**src/rtl/trap_sequencer_if.sv**
```systemverilog
// trap_sequencer_if: commit-stage trap/return flags, CSR inputs and fetch redirect handshake
// master: commit stage / CSR file / fetch side (drives flags and CSRs, accepts redirect)
// slave:  trap_sequencer (drives hold, commit pulses, cause/tval and redirect)
interface trap_sequencer_if #(parameter int XLEN = 64);
  logic            valid;
  logic [XLEN-1:0] ins_pc;
  logic [31:0]     ins_word;
  logic [XLEN-1:0] bad_addr;
  logic            ins_page_fault, ins_acc_fault, ill_ins, ins_addr_mis, ecall, ebreak;
  logic            ld_addr_mis, st_addr_mis, ld_page_fault, st_page_fault, ld_acc_fault, st_acc_fault;
  logic            m_ret, s_ret;
  logic [1:0]      priv;
  logic [15:0]     medeleg;
  logic [XLEN-1:0] mtvec, stvec, mepc, sepc;
  logic            drain_done, fetch_ack;
  logic            hold, trap_target_m, trap_target_s, ret_m, ret_s;
  logic [XLEN-1:0] cause, tval;
  logic            redirect_valid;
  logic [XLEN-1:0] redirect_pc;
  modport master (
    output valid, ins_pc, ins_word, bad_addr, ins_page_fault, ins_acc_fault, ill_ins, ins_addr_mis,
           ecall, ebreak, ld_addr_mis, st_addr_mis, ld_page_fault, st_page_fault, ld_acc_fault,
           st_acc_fault, m_ret, s_ret, priv, medeleg, mtvec, stvec, mepc, sepc, drain_done, fetch_ack,
    input  hold, trap_target_m, trap_target_s, ret_m, ret_s, cause, tval, redirect_valid, redirect_pc
  );
  modport slave (
    input  valid, ins_pc, ins_word, bad_addr, ins_page_fault, ins_acc_fault, ill_ins, ins_addr_mis,
           ecall, ebreak, ld_addr_mis, st_addr_mis, ld_page_fault, st_page_fault, ld_acc_fault,
           st_acc_fault, m_ret, s_ret, priv, medeleg, mtvec, stvec, mepc, sepc, drain_done, fetch_ack,
    output hold, trap_target_m, trap_target_s, ret_m, ret_s, cause, tval, redirect_valid, redirect_pc
  );
endinterface

```
**src/rtl/trap_sequencer.sv**
```systemverilog
// trap_sequencer: commit-end exception/xRET sequencer (IDLE -> DRAIN -> COMMIT -> REDIRECT)
// Ports: clk, rst (sync, active-high), bus (trap_sequencer_if.slave: commit flags, CSRs,
//        drain_done/fetch_ack in; hold, commit pulses, cause/tval, redirect valid/pc out).
// Macro TRAP_DELEG_EN: enables medeleg delegation to S and SRET; otherwise all traps go to M
//        and SRET is raised as an illegal instruction.
module trap_sequencer #(parameter int XLEN = 64) (
  input logic clk,
  input logic rst,
  trap_sequencer_if.slave bus
);
  typedef enum logic [1:0] {IDLE, DRAIN, COMMIT, REDIR} state_t;
  state_t state_q, state_d;
  logic [XLEN-1:0] cause_q, cause_d, tval_q, tval_d, pc_q, pc_d, exc_tval, vec, epc;
  logic ret_q, ret_d, sel_s_q, sel_s_d;
  logic ill, exc, sret, ev, deleg;
  logic [3:0] code;
`ifdef TRAP_DELEG_EN
  assign ill = bus.ill_ins;
  assign sret = bus.s_ret;
  assign deleg = (bus.priv != 2'd3) & bus.medeleg[code];
  assign vec = sel_s_q ? bus.stvec : bus.mtvec;
  assign epc = sel_s_q ? bus.sepc : bus.mepc;
`else
  assign ill = bus.ill_ins | bus.s_ret;
  assign sret = 1'b0;
  assign deleg = 1'b0;
  assign vec = bus.mtvec;
  assign epc = bus.mepc;
`endif
  assign exc = bus.ins_page_fault | bus.ins_acc_fault | ill | bus.ins_addr_mis | bus.ecall | bus.ebreak |
               bus.st_addr_mis | bus.ld_addr_mis | bus.st_page_fault | bus.ld_page_fault |
               bus.st_acc_fault | bus.ld_acc_fault;
  assign ev = bus.valid & (exc | bus.m_ret | sret);
  assign code = bus.ins_page_fault ? 4'd12 :
                bus.ins_acc_fault  ? 4'd1  :
                ill                ? 4'd2  :
                bus.ins_addr_mis   ? 4'd0  :
                bus.ecall          ? 4'd8 + {2'b00, bus.priv} :
                bus.ebreak         ? 4'd3  :
                bus.st_addr_mis    ? 4'd6  :
                bus.ld_addr_mis    ? 4'd4  :
                bus.st_page_fault  ? 4'd15 :
                bus.ld_page_fault  ? 4'd13 :
                bus.st_acc_fault   ? 4'd7  : 4'd5;
  assign exc_tval = (bus.ins_page_fault | bus.ins_acc_fault) ? bus.ins_pc :
                    ill              ? {{(XLEN-32){1'b0}}, bus.ins_word} :
                    bus.ins_addr_mis ? bus.ins_pc :
                    bus.ecall        ? '0 :
                    bus.ebreak       ? bus.ins_pc : bus.bad_addr;
  always_ff @(posedge clk) begin
    if (rst) begin
      state_q <= IDLE;
      cause_q <= '0;
      tval_q <= '0;
      pc_q <= '0;
      ret_q <= 1'b0;
      sel_s_q <= 1'b0;
    end else begin
      state_q <= state_d;
      cause_q <= cause_d;
      tval_q <= tval_d;
      pc_q <= pc_d;
      ret_q <= ret_d;
      sel_s_q <= sel_s_d;
    end
  end
  always_comb begin
    state_d = state_q == IDLE   ? (ev ? DRAIN : IDLE) :
              state_q == DRAIN  ? (bus.drain_done ? COMMIT : DRAIN) :
              state_q == COMMIT ? REDIR : (bus.fetch_ack ? IDLE : REDIR);
  end
  // Event attributes are captured on IDLE->DRAIN; the redirect target is captured in COMMIT
  // so it stays stable for the whole REDIRECT handshake.
  always_comb begin
    cause_d = cause_q;
    tval_d = tval_q;
    ret_d = ret_q;
    sel_s_d = sel_s_q;
    pc_d = pc_q;
    if (state_q == IDLE && ev) begin
      cause_d = exc ? {{(XLEN-4){1'b0}}, code} : '0;
      tval_d = exc ? exc_tval : '0;
      ret_d = ~exc;
      sel_s_d = exc ? deleg : ~bus.m_ret;
    end
    if (state_q == COMMIT) pc_d = ret_q ? epc : {vec[XLEN-1:2], 2'b00};
  end
  always_comb begin
    bus.hold = state_q != IDLE;
    bus.trap_target_m = (state_q == COMMIT) & ~ret_q & ~sel_s_q;
    bus.ret_m = (state_q == COMMIT) & ret_q & ~sel_s_q;
`ifdef TRAP_DELEG_EN
    bus.trap_target_s = (state_q == COMMIT) & ~ret_q & sel_s_q;
    bus.ret_s = (state_q == COMMIT) & ret_q & sel_s_q;
`else
    bus.trap_target_s = 1'b0;
    bus.ret_s = 1'b0;
`endif
    bus.redirect_valid = state_q == REDIR;
    bus.redirect_pc = pc_q;
    bus.cause = cause_q;
    bus.tval = tval_q;
  end
endmodule

```
**src/flat_wrapper.sv**
```systemverilog
// flat-port wrapper written by rule: the top's interface ports become plain ports
module trap_sequencer_flat 
#(parameter int XLEN = 64)
  (clk, rst, bus_valid, bus_ins_pc, bus_ins_word, bus_bad_addr, bus_ins_page_fault, bus_ins_acc_fault, bus_ill_ins, bus_ins_addr_mis, bus_ecall, bus_ebreak, bus_ld_addr_mis, bus_st_addr_mis, bus_ld_page_fault, bus_st_page_fault, bus_ld_acc_fault, bus_st_acc_fault, bus_m_ret, bus_s_ret, bus_priv, bus_medeleg, bus_mtvec, bus_stvec, bus_mepc, bus_sepc, bus_drain_done, bus_fetch_ack, bus_hold, bus_trap_target_m, bus_trap_target_s, bus_ret_m, bus_ret_s, bus_cause, bus_tval, bus_redirect_valid, bus_redirect_pc);
  trap_sequencer_if #(.XLEN(XLEN)) bus_i ();
  input logic clk;
  input logic rst;
  input wire logic [$bits(bus_i.valid)-1:0] bus_valid;
  input wire logic [$bits(bus_i.ins_pc)-1:0] bus_ins_pc;
  input wire logic [$bits(bus_i.ins_word)-1:0] bus_ins_word;
  input wire logic [$bits(bus_i.bad_addr)-1:0] bus_bad_addr;
  input wire logic [$bits(bus_i.ins_page_fault)-1:0] bus_ins_page_fault;
  input wire logic [$bits(bus_i.ins_acc_fault)-1:0] bus_ins_acc_fault;
  input wire logic [$bits(bus_i.ill_ins)-1:0] bus_ill_ins;
  input wire logic [$bits(bus_i.ins_addr_mis)-1:0] bus_ins_addr_mis;
  input wire logic [$bits(bus_i.ecall)-1:0] bus_ecall;
  input wire logic [$bits(bus_i.ebreak)-1:0] bus_ebreak;
  input wire logic [$bits(bus_i.ld_addr_mis)-1:0] bus_ld_addr_mis;
  input wire logic [$bits(bus_i.st_addr_mis)-1:0] bus_st_addr_mis;
  input wire logic [$bits(bus_i.ld_page_fault)-1:0] bus_ld_page_fault;
  input wire logic [$bits(bus_i.st_page_fault)-1:0] bus_st_page_fault;
  input wire logic [$bits(bus_i.ld_acc_fault)-1:0] bus_ld_acc_fault;
  input wire logic [$bits(bus_i.st_acc_fault)-1:0] bus_st_acc_fault;
  input wire logic [$bits(bus_i.m_ret)-1:0] bus_m_ret;
  input wire logic [$bits(bus_i.s_ret)-1:0] bus_s_ret;
  input wire logic [$bits(bus_i.priv)-1:0] bus_priv;
  input wire logic [$bits(bus_i.medeleg)-1:0] bus_medeleg;
  input wire logic [$bits(bus_i.mtvec)-1:0] bus_mtvec;
  input wire logic [$bits(bus_i.stvec)-1:0] bus_stvec;
  input wire logic [$bits(bus_i.mepc)-1:0] bus_mepc;
  input wire logic [$bits(bus_i.sepc)-1:0] bus_sepc;
  input wire logic [$bits(bus_i.drain_done)-1:0] bus_drain_done;
  input wire logic [$bits(bus_i.fetch_ack)-1:0] bus_fetch_ack;
  output wire logic [$bits(bus_i.hold)-1:0] bus_hold;
  output wire logic [$bits(bus_i.trap_target_m)-1:0] bus_trap_target_m;
  output wire logic [$bits(bus_i.trap_target_s)-1:0] bus_trap_target_s;
  output wire logic [$bits(bus_i.ret_m)-1:0] bus_ret_m;
  output wire logic [$bits(bus_i.ret_s)-1:0] bus_ret_s;
  output wire logic [$bits(bus_i.cause)-1:0] bus_cause;
  output wire logic [$bits(bus_i.tval)-1:0] bus_tval;
  output wire logic [$bits(bus_i.redirect_valid)-1:0] bus_redirect_valid;
  output wire logic [$bits(bus_i.redirect_pc)-1:0] bus_redirect_pc;
  assign bus_i.valid = bus_valid;
  assign bus_i.ins_pc = bus_ins_pc;
  assign bus_i.ins_word = bus_ins_word;
  assign bus_i.bad_addr = bus_bad_addr;
  assign bus_i.ins_page_fault = bus_ins_page_fault;
  assign bus_i.ins_acc_fault = bus_ins_acc_fault;
  assign bus_i.ill_ins = bus_ill_ins;
  assign bus_i.ins_addr_mis = bus_ins_addr_mis;
  assign bus_i.ecall = bus_ecall;
  assign bus_i.ebreak = bus_ebreak;
  assign bus_i.ld_addr_mis = bus_ld_addr_mis;
  assign bus_i.st_addr_mis = bus_st_addr_mis;
  assign bus_i.ld_page_fault = bus_ld_page_fault;
  assign bus_i.st_page_fault = bus_st_page_fault;
  assign bus_i.ld_acc_fault = bus_ld_acc_fault;
  assign bus_i.st_acc_fault = bus_st_acc_fault;
  assign bus_i.m_ret = bus_m_ret;
  assign bus_i.s_ret = bus_s_ret;
  assign bus_i.priv = bus_priv;
  assign bus_i.medeleg = bus_medeleg;
  assign bus_i.mtvec = bus_mtvec;
  assign bus_i.stvec = bus_stvec;
  assign bus_i.mepc = bus_mepc;
  assign bus_i.sepc = bus_sepc;
  assign bus_i.drain_done = bus_drain_done;
  assign bus_i.fetch_ack = bus_fetch_ack;
  assign bus_hold = bus_i.hold;
  assign bus_trap_target_m = bus_i.trap_target_m;
  assign bus_trap_target_s = bus_i.trap_target_s;
  assign bus_ret_m = bus_i.ret_m;
  assign bus_ret_s = bus_i.ret_s;
  assign bus_cause = bus_i.cause;
  assign bus_tval = bus_i.tval;
  assign bus_redirect_valid = bus_i.redirect_valid;
  assign bus_redirect_pc = bus_i.redirect_pc;
  trap_sequencer #(.XLEN(XLEN)) u_core (.clk(clk), .rst(rst), .bus(bus_i));
endmodule
```
**config.mk**
```make
export PLATFORM = asap7
export DESIGN_NAME = trap_sequencer_flat
export DESIGN_NICKNAME = d
export VERILOG_FILES = /design/src/rtl/trap_sequencer_if.sv /design/src/rtl/trap_sequencer.sv /design/src/flat_wrapper.sv
export SDC_FILE = /design/constraint.sdc
export NUM_CORES = 1
export LEC_CHECK = 0
export ABC_AREA = 1
export BUFFER_PORTS_ARGS = -buffer_cell BUFx2_ASAP7_75t_R
export CORE_MARGIN = 2
export CORE_UTILIZATION = 40
export CORNER = BC
export DETAILED_ROUTE_END_ITERATION = 16
export GPL_ROUTABILITY_DRIVEN = 1
export PLACE_DENSITY = 0.75
export SETUP_SLACK_MARGIN = 50.0
export SYNTH_ARGS = -nofsm -noshare
export SYNTH_HDL_FRONTEND = slang
export SYNTH_SLANG_ARGS = --single-unit
```
**constraint.sdc**
```tcl
# times in ps, capacitances in fF
create_clock -name clk -period 230 [get_ports clk]
set_input_delay 11.5 -clock clk [delete_from_list [all_inputs] [get_ports clk]]
set_output_delay 11.5 -clock clk [all_outputs]
set_load 0.5 [all_outputs]
```
==> results.ini, run 1 <==
[setup_path]
cp-start-kind=flop
cp-end-kind=flop
slowest_delay_ps=51
cp_num_buf_inv=4
critical_path_peak_fanout=5
crit_chain=AND3x4, BUFx6f, INVx3, AOI21x1, BUFx3, BUFx6f, NAND3x1, AOI21x1
critPathKind=flop to flop
slowest_stage=DFFHQNx2
crit_arrival_ps=241
cpLargestDelayFamily=buffers and inverters
cp.required_ps=277

[clocking]
cts_buffer_depth=2
cts_sinks=136
htreeDepth=4
clkTransAtPathRegs_ps=16
root_buffer=BUFx4
cts_tree=done
cts_inserted_buffers=17
clock_latency_ps=63

[floorplan]
core_um2=349
pin_count=651
die_y_um=22.8
num_rows=69
die_x_um=22.8
dieArea_um2=520
initial_core_util_pct=40.5

[timing]
rsz0062_at_grt=true
tns_ps=0
fin_skew_ps=3.29
fin_crit_sh_pct=84.1
max_slew.worst_pin.slew_ps=147
drv_slew=0
fmax_mhz=5170
finalHoldViolations=0
whs_ps=2.22
period_minus_slack_ps=193
slew-limit-headroom_pct=54.0
finalSetupViolCount=0

[logic_synthesis]
synth_cell_type_count=26
ys_seq_elements=136
synth_xor_area_share_pct=0
syn_area_um2=141
synth_comb_area_leader=compound AO/OA/AOI/OAI gates
yosys.area_share.adder_pct=0.0927
synthTopCellsByArea=DFFHQNx1, AO21x1, NAND3x1, OAI21x1, INVx1
yosysTopAreaCell=DFFHQNx1
yosys.cell_count.top_type=INVx1
synth-async-reset-ratio_pct=0
yosysTopAreaCellShare_pct=28.0
yosysSeqAreaShare_pct=28.0
synth_compound_area_share_pct=29.8
synth_commonest_cells=INVx1, AO21x1, BUFx2
synth.avg_cell_area_um2=0.109
synthSimpleGateAreaFrac_pct=24.8
synth_ff_type=DFFHQNx1
yosys_warnings=1
synth_cells=1293

[power]
peakVddDrop_mv=7.00
p_leak_uw=0.154
powerDensity_nw_per_um2=16600

[detailed_routing]
drt_pre_antenna_iters=6
detail_route.iter0.violations=238
ant_nets=0
routedWlPerCell_um=2.57
vias=16800
detail_route.wirelength_um=6390
viasPerCell=6.75
drc_errors=0

[placement]
port-buffer-count=442
gp_congestion=0.588
dp_hpwl_um=3570

[job]
cap_violations=0

[layout]
post-route-util_pct=67.6
areaGrowthSynthToFinish_pct=66.8
fill_cells=1274
drive_above_1_share_pct=54.5
fin_nets=2788
n_antenna_cell=0

[grt]
grt_pass1_wl_um=7700
grt_pass1_vias=13600
overflow=0
grt_use_total_pct=11.6
grt_max_degree=71

[worst_hold_path]
hp-class=primary input to flop

[outcome]
status=complete, no violations

[state kept, by name, indices dropped and copies added, names as in the netlist]
name                    cells
u_core.bus.tval            64
u_core.state_q              2
u_core.ret_q                1
u_core.bus.redirect_pc     64
u_core.sel_s_q              1
u_core.bus.cause            4
[power breakdown]
group	leakage (µW)	switching, µW	internal (µW)
registers	0.0223	35.3	1060
logic	0.126	834	852
clock network	0.00601	443	692
[metal layers]
| layer | up-vias | GRT usage (%) | wire length (µm) |
|---|---|---|---|
| M1 | 6059 | - | - |
| M2 | 8415 | 23.3 | 1880 |
| M3 | 1932 | 21.4 | 2940 |
| M4 | 375 | 7.87 | 1160 |
| M5 | 8 | 4.25 | 411 |
| M6 | 0 | 0.0581 | 1 |
| M7 | - | 0 | 0 |
[worst register-to-register path, stage by stage (launching register included)]
cell and delay [ps]:
DFFHQNx2 51, AND3x4 26, BUFx6f 16, INVx3 5, AOI21x1 17, BUFx3 22
BUFx6f 20, NAND3x1 12, AOI21x1 10
[path summary, 6_finish.rpt]
check | slack, ps | to | depth (start not counted) | from
worst max-delay path | 37 | u_core.bus.tval[8] | 8 | u_core.state_q[0]
worst min-delay path | 2 | u_core.bus.tval[13] | 8 | bus_ins_word[13]
worst max register to register | 37 | u_core.bus.tval[8] | 8 | u_core.state_q[0]
worst min register to register | 45 | u_core.sel_s_q | 2 | u_core.sel_s_q
[per-stage QoR]
step / cells / setup WS [ps] / cell area, µm² / total power [µW]
2_1_floorplan: 1354 / 53.5 / 144 / 1970
3_3_place_gp: 1805 / 41.7 / 171 / 2230
3_5_place_dp: 1805 / 38.7 / 171 / 2240
4_1_cts: 2226 / 41.7 / 209 / 3580
5_1_grt: 2486 / 32.2 / 236 / 4010
6_report: 2486 / 36.6 / 236 / 3920
[logic make-up after synthesis]
logic type / Yosys count
compound gates: 418
fa+ha+maj: 1
buf+inv: 423
flops: 136
other cells: 1
simple gates: 314
[cell type report]
class                      instances  area [µm²]  share of cell area (%)
clock buffer                      23        5.31                    2.25
clock inverter                     9        1.65                   0.698
inverter                         261        11.6                    4.90
multi-input combinational        733        82.5                    35.0
sequential                       136        39.7                    16.8
tap                              138        4.02                    1.70
tie                               62        2.71                    1.15
timing repair buffer            1124        88.6                    37.5
[cells in the final DEF (no fill, tap or decap), types with 7 or more instances in the layout]
cell type and count:
OA21x2 18, BUFx10 18, AO21x1 221, OAI21x1 103
BUFx3 40, AND3x1 67, DFFHQNx1 134, AOI21x1 72
NOR2x1 28, BUFx2 1030, BUFx12f 16, OR2x2 33
NAND2x1 51, NAND3x2 27, INVx1 254, BUFx6f 32
NAND2x2 21, TIELOx1 62, NAND3x1 74, NOR2x2 7
[timing repair]
| action | in CTS | in global routing |
|---|---|---|
| setup buffers | 12 | 30 |
| hold endpoints to repair | 136 | 118 |
| gates cloned | 5 | 12 |
| resized for setup | 54 | 101 |
| setup endpoints to repair | 103 | 132 |
| pin swaps | 5 | 49 |
| hold buffers | 372 | 218 |
(Power assumes the default switching activity.)
==> run 2, diff against run 1 <==
- PLACE_DENSITY: 0.75 -> 0.77
- clock period: 230 -> 170 ps (I/O delays scaled with it)
==> run 2 against run 1 <==
  * The run now ends with negative setup slack unresolved
  * Flip-flop and latch count unchanged
  * Wire length increased by 12%
  * Non-clock buffer count increased by 194
  * Critical path depth unchanged
  * Combinational power increased by 54%
  * First-iteration DRC count increased by 52%
  * Worst hold slack got worse by 0.27 ps
  * Largest cell class unchanged
==> results.ini, run 2 (synthesis gave the netlist of run 1 again) <==
[clocking]
clkTransAtPathRegs_ps=12
root_buffer=BUFx4
cts_inserted_buffers=17
htreeDepth=4
cts_sinks=136
clock_latency_ps=62
cts_tree=done
cts_buffer_depth=2

[floorplan]
initial_core_util_pct=40.5
die_y_um=22.8
die_x_um=22.8
core_um2=349
pin_count=651
dieArea_um2=520
num_rows=69

[detailed_routing]
vias=18100
detail_route.wirelength_um=7140
routedWlPerCell_um=2.66
detail_route.iter0.violations=361
ant_nets=0
drt_pre_antenna_iters=6
drc_errors=0
viasPerCell=6.75

[placement]
place_ws_ps=-7.27
dp_hpwl_um=3690
place_area_um2=176
port-buffer-count=442
gp_congestion=0.580

[timing]
tns_ps=-2574
drv_slew=0
max_slew.worst_pin.slew_ps=146
fin_skew_ps=2.73
period_minus_slack_ps=198
finalHoldViolations=0
setup_ws_ps=-28.4
rsz0062_at_grt=true
whs_ps=1.95
slew-limit-headroom_pct=54.4
fin_crit_sh_pct=117
fmax_mhz=5040
finalSetupViolCount=137

[layout]
areaGrowthSynthToFinish_pct=81.1
fin_nets=2983
final_common_cell=BUFx2
post-route-util_pct=73.4
final_cell_mix=BUFx2, BUFx3, INVx1, AO21x1, DFFHQNx1
post-route-cell-area_um2=256
drive_above_1_share_pct=59.7
n_antenna_cell=0

[grt]
grt_use_total_pct=12.8
overflow=0
grt_pass1_vias=15100
grt_max_degree=65
grt_pass1_wl_um=8490

[power]
powerDensity_nw_per_um2=21300
peakVddDrop_mv=9.03
p_leak_uw=0.178

[worst_hold_path]
hp-class=primary input to flop

[setup_path]
cp-start-kind=flop
slowest_delay_ps=48
critPathKind=flop to flop
crit_arrival_ps=249
crit_chain=BUFx3, AND3x4, OAI21x1, BUFx6f, NOR2x2, BUFx6f, NAND2x1, AOI21x1
path_common_cell=BUFx6f
cpLargestDelayFamily=buffers and inverters
cp.required_ps=220
cp-end-kind=flop
critical_path_peak_fanout=7
cp_num_buf_inv=3
slowest_stage=DFFHQNx2

[outcome]
failed_checks=negative setup slack
status=finished, violations left

[job]
cap_violations=0

run 2: where the power goes:
part | total [µW] | switching (µW) | internal (µW)
Sequential | 1490 | 57.2 | 1440
Clock | 1360 | 582 | 776
Combinational | 2610 | 1230 | 1380
Total | 5460 | 1870 | 3590
run 2: final cells by class:
cell class / count / area [µm²]
Timing Repair Buffer: 1318 / 108
Fill cell: 1041 / 92.9
Multi-Input combinational cell: 733 / 83.8
Sequential cell: 136 / 39.7
Inverter: 261 / 12.1
Clock buffer: 21 / 4.43
Tap cell: 138 / 4.02
Tie cell: 62 / 2.71
Clock inverter: 11 / 1.21
Timing Repair inverter: 1 / 0.102
run 2: metrics by stage:
step | cells | power (µW)
2_1_floorplan | 1354 | 2700
3_3_place_gp | 1841 | 3110
3_5_place_dp | 1841 | 3120
4_1_cts | 2378 | 4970
5_1_grt | 2681 | 5560
6_report | 2681 | 5460
run 2: layer usage:
metal  GRT usage (%)  part of all wire (%)  vias to the layer above  routed length (µm)
M1                 -                     -                     6442                   -
M2              24.5                    28                     9095                1980
M3              25.3                    48                     2142                3410
M4              8.14                    18                      418                1280
M5              4.51                   6.6                        6                 474
M6                 0                 0.028                        0                   2
M7                 0                     0                        -                   0
run 2: worst paths after layout:
kind                startpoint  slack (ps)                   to  cells after the start
max          u_core.state_q[0]         -28  u_core.bus.tval[54]                      8
min            bus_ins_word[3]           2   u_core.bus.tval[3]                      8
max reg2reg  u_core.state_q[0]         -28  u_core.bus.tval[54]                      8
min reg2reg     u_core.sel_s_q          45       u_core.sel_s_q                      2
run 2: what timing repair did:
item,CTS,global route
pin swaps,7,23
hold buffers,398,221
endpoints found under the setup margin,272,272
cloned,11,1
setup buffers,96,81
gates resized for setup,220,73
endpoints found under the hold margin,136,128
run 2: worst reg2reg max path: stages, from the launching register on:
cell and delay, ps:
DFFHQNx2 48, BUFx3 17, AND3x4 23, OAI21x1 17
BUFx6f 18, NOR2x2 18, BUFx6f 24, NAND2x1 12
AOI21x1 10
==> run 3, diff against run 2 <==
- ABC_CLOCK_PERIOD_IN_PS: default -> 170
- PLACE_DENSITY: 0.77 -> 0.72
==> run 3 against run 2 <==
  * Largest power group unchanged
  * Clock skew grew 0.97 ps
  * Sequential share of layout area shrank 0.29 points
  * The run still ends with negative setup slack unresolved
  * Design area grew 1.8%
  * Largest cell class unchanged
  * Non-clock buffer count shrank 14
  * Die area is the same
==> results.ini, run 3 (synthesis gave the netlist of run 1 again) <==
[clocking]
cts_tree=done
cts_sinks=136
clkTransAtPathRegs_ps=14
clock_latency_ps=62
root_buffer=BUFx4
cts_inserted_buffers=17
cts_buffer_depth=2
htreeDepth=4

[timing]
finalSetupViolCount=138
fin_crit_sh_pct=116
setup_ws_ps=-27.6
drv_slew=0
max_slew.worst_pin.slew_ps=226
fin_skew_ps=3.69
finalHoldViolations=0
fmax_mhz=5060
period_minus_slack_ps=198
slew-limit-headroom_pct=29.4
rsz0062_at_grt=true

[setup_path]
slowest_stage=DFFHQNx1
path_common_cell=BUFx6f
regToRegEndpoint=u_core.bus.tval[60]
critPathKind=flop to flop
r2r_cells=8
cp.required_ps=218
crit_chain=BUFx3, AND3x4, OAI21x1, BUFx6f, NOR2x2, BUFx6f, NAND2x2, AOI21x1
r2r_start=u_core.state_q[0]
startpoint=u_core.state_q[0]
regToRegSetupSlack_ps=-28
slowest_delay_ps=42
cp-start-kind=flop
crit_arrival_ps=246
critical_path_peak_fanout=7
cp-end-kind=flop

[grt]
grt_pass1_vias=15000
overflow=0
grt_use_total_pct=13.1
grt_max_degree=71
grt_pass1_wl_um=8710

[floorplan]
dieArea_um2=520
initial_core_util_pct=40.5
die_x_um=22.8
core_um2=349
num_rows=69
die_y_um=22.8
pin_count=651

[placement]
dp_hpwl_um=3720
port-buffer-count=442
gp_congestion=0.579
dpl.cell_count=1835
place_area_um2=176
place_ws_ps=-7.83

[job]
cap_violations=0

[layout]
final_cell_mix=BUFx2, BUFx3, AO21x1
post-route-cell-area_um2=261
post-route-util_pct=74.7
multi_input_area_um2=85.9
register_area_um2=39.7
fill_cells=1139
final_common_cell=BUFx2
stdcell_count=2665
areaGrowthSynthToFinish_pct=84.4
fin_nets=2969
drive_above_1_share_pct=60.7
n_antenna_cell=0

[worst_hold_path]
min_to=u_core.bus.tval[11]
whs_path_depth=8
hp-class=primary input to flop
hp-start=bus_ins_word[11]

[outcome]
status=finished, violations left
failed_checks=negative setup slack

[detailed_routing]
viasPerCell=6.67
drc_errors=0
detail_route.wirelength_um=7000
detail_route.iter0.violations=417
vias=17800
drt_pre_antenna_iters=6
ant_nets=0
routedWlPerCell_um=2.63

[power]
p_leak_uw=0.185
p_total_uw=5810
powerDensity_nw_per_um2=22300
peakVddDrop_mv=9.52

run 3: worst max-delay path, delay by kind of cell, from the launching register on:
| family | cells | cell delay [ps] |
|---|---|---|
| simple gates | 3 | 48 |
| buf+inv | 3 | 60 |
| compound gates | 2 | 27 |
| flops | 1 | 42 |
run 3: what timing repair did:
| item | in CTS | in global routing |
|---|---|---|
| setup buffers | 112 | 68 |
| endpoints found under the hold margin | 136 | 129 |
| setup endpoints to repair | 272 | 272 |
| pin swaps | 78 | 37 |
| resized for setup | 349 | 34 |
| cloned | 22 | 2 |
| hold buffers | 401 | 195 |
run 3: worst max path at each step:
| stage | depth (start not counted) | end | slack, ps |
|---|---|---|---|
| after floorplan | 8 | u_core.bus.tval[53] | 2 |
| after global placement | 6 | u_core.bus.tval[37] | -5 |
| after detailed placement | 6 | u_core.bus.tval[62] | -8 |
| after CTS | 4 | bus_redirect_valid | -27 |
| after global routing | 6 | bus_ret_m | -33 |
| final | 8 | u_core.bus.tval[60] | -28 |
run 3: routing by layer:
| layer | vias up | global-route usage (%) | routed length, µm |
|---|---|---|---|
| M7 | - | 0 | 5 |
| M6 | 2 | 0.0698 | 7 |
| M5 | 14 | 4.33 | 421 |
| M4 | 383 | 8.93 | 1210 |
| M3 | 1992 | 25.8 | 3370 |
| M2 | 8977 | 25.2 | 1990 |
| M1 | 6399 | - | - |
run 3: final cells by class:
cell class	instances	share of cell area, %
Tap cell	138	1.54
Multi-Input combinational cell	733	32.9
Clock inverter	5	0.168
Clock buffer	25	2.27
Timing Repair inverter	1	0.0335
Inverter	261	4.70
Tie cell	62	1.04
Timing Repair Buffer	1304	42.1
Sequential cell	136	15.2
run 3: power by group:
group          leakage, µW  switching (µW)  internal [µW]  total, µW
sequential          0.0223            55.4           1440       1490
clock              0.00613             554           1020       1570
combinational        0.156            1280           1470       2750
run 3: per-stage QoR:
step	setup TNS, ps	hold WS (ps)
after global placement	-149	32.6
after floorplan	0	18.5
after detailed placement	-272	32.7
final	-2391	1.03
after CTS	-1351	-20.8
after global routing	-3034	-0.279
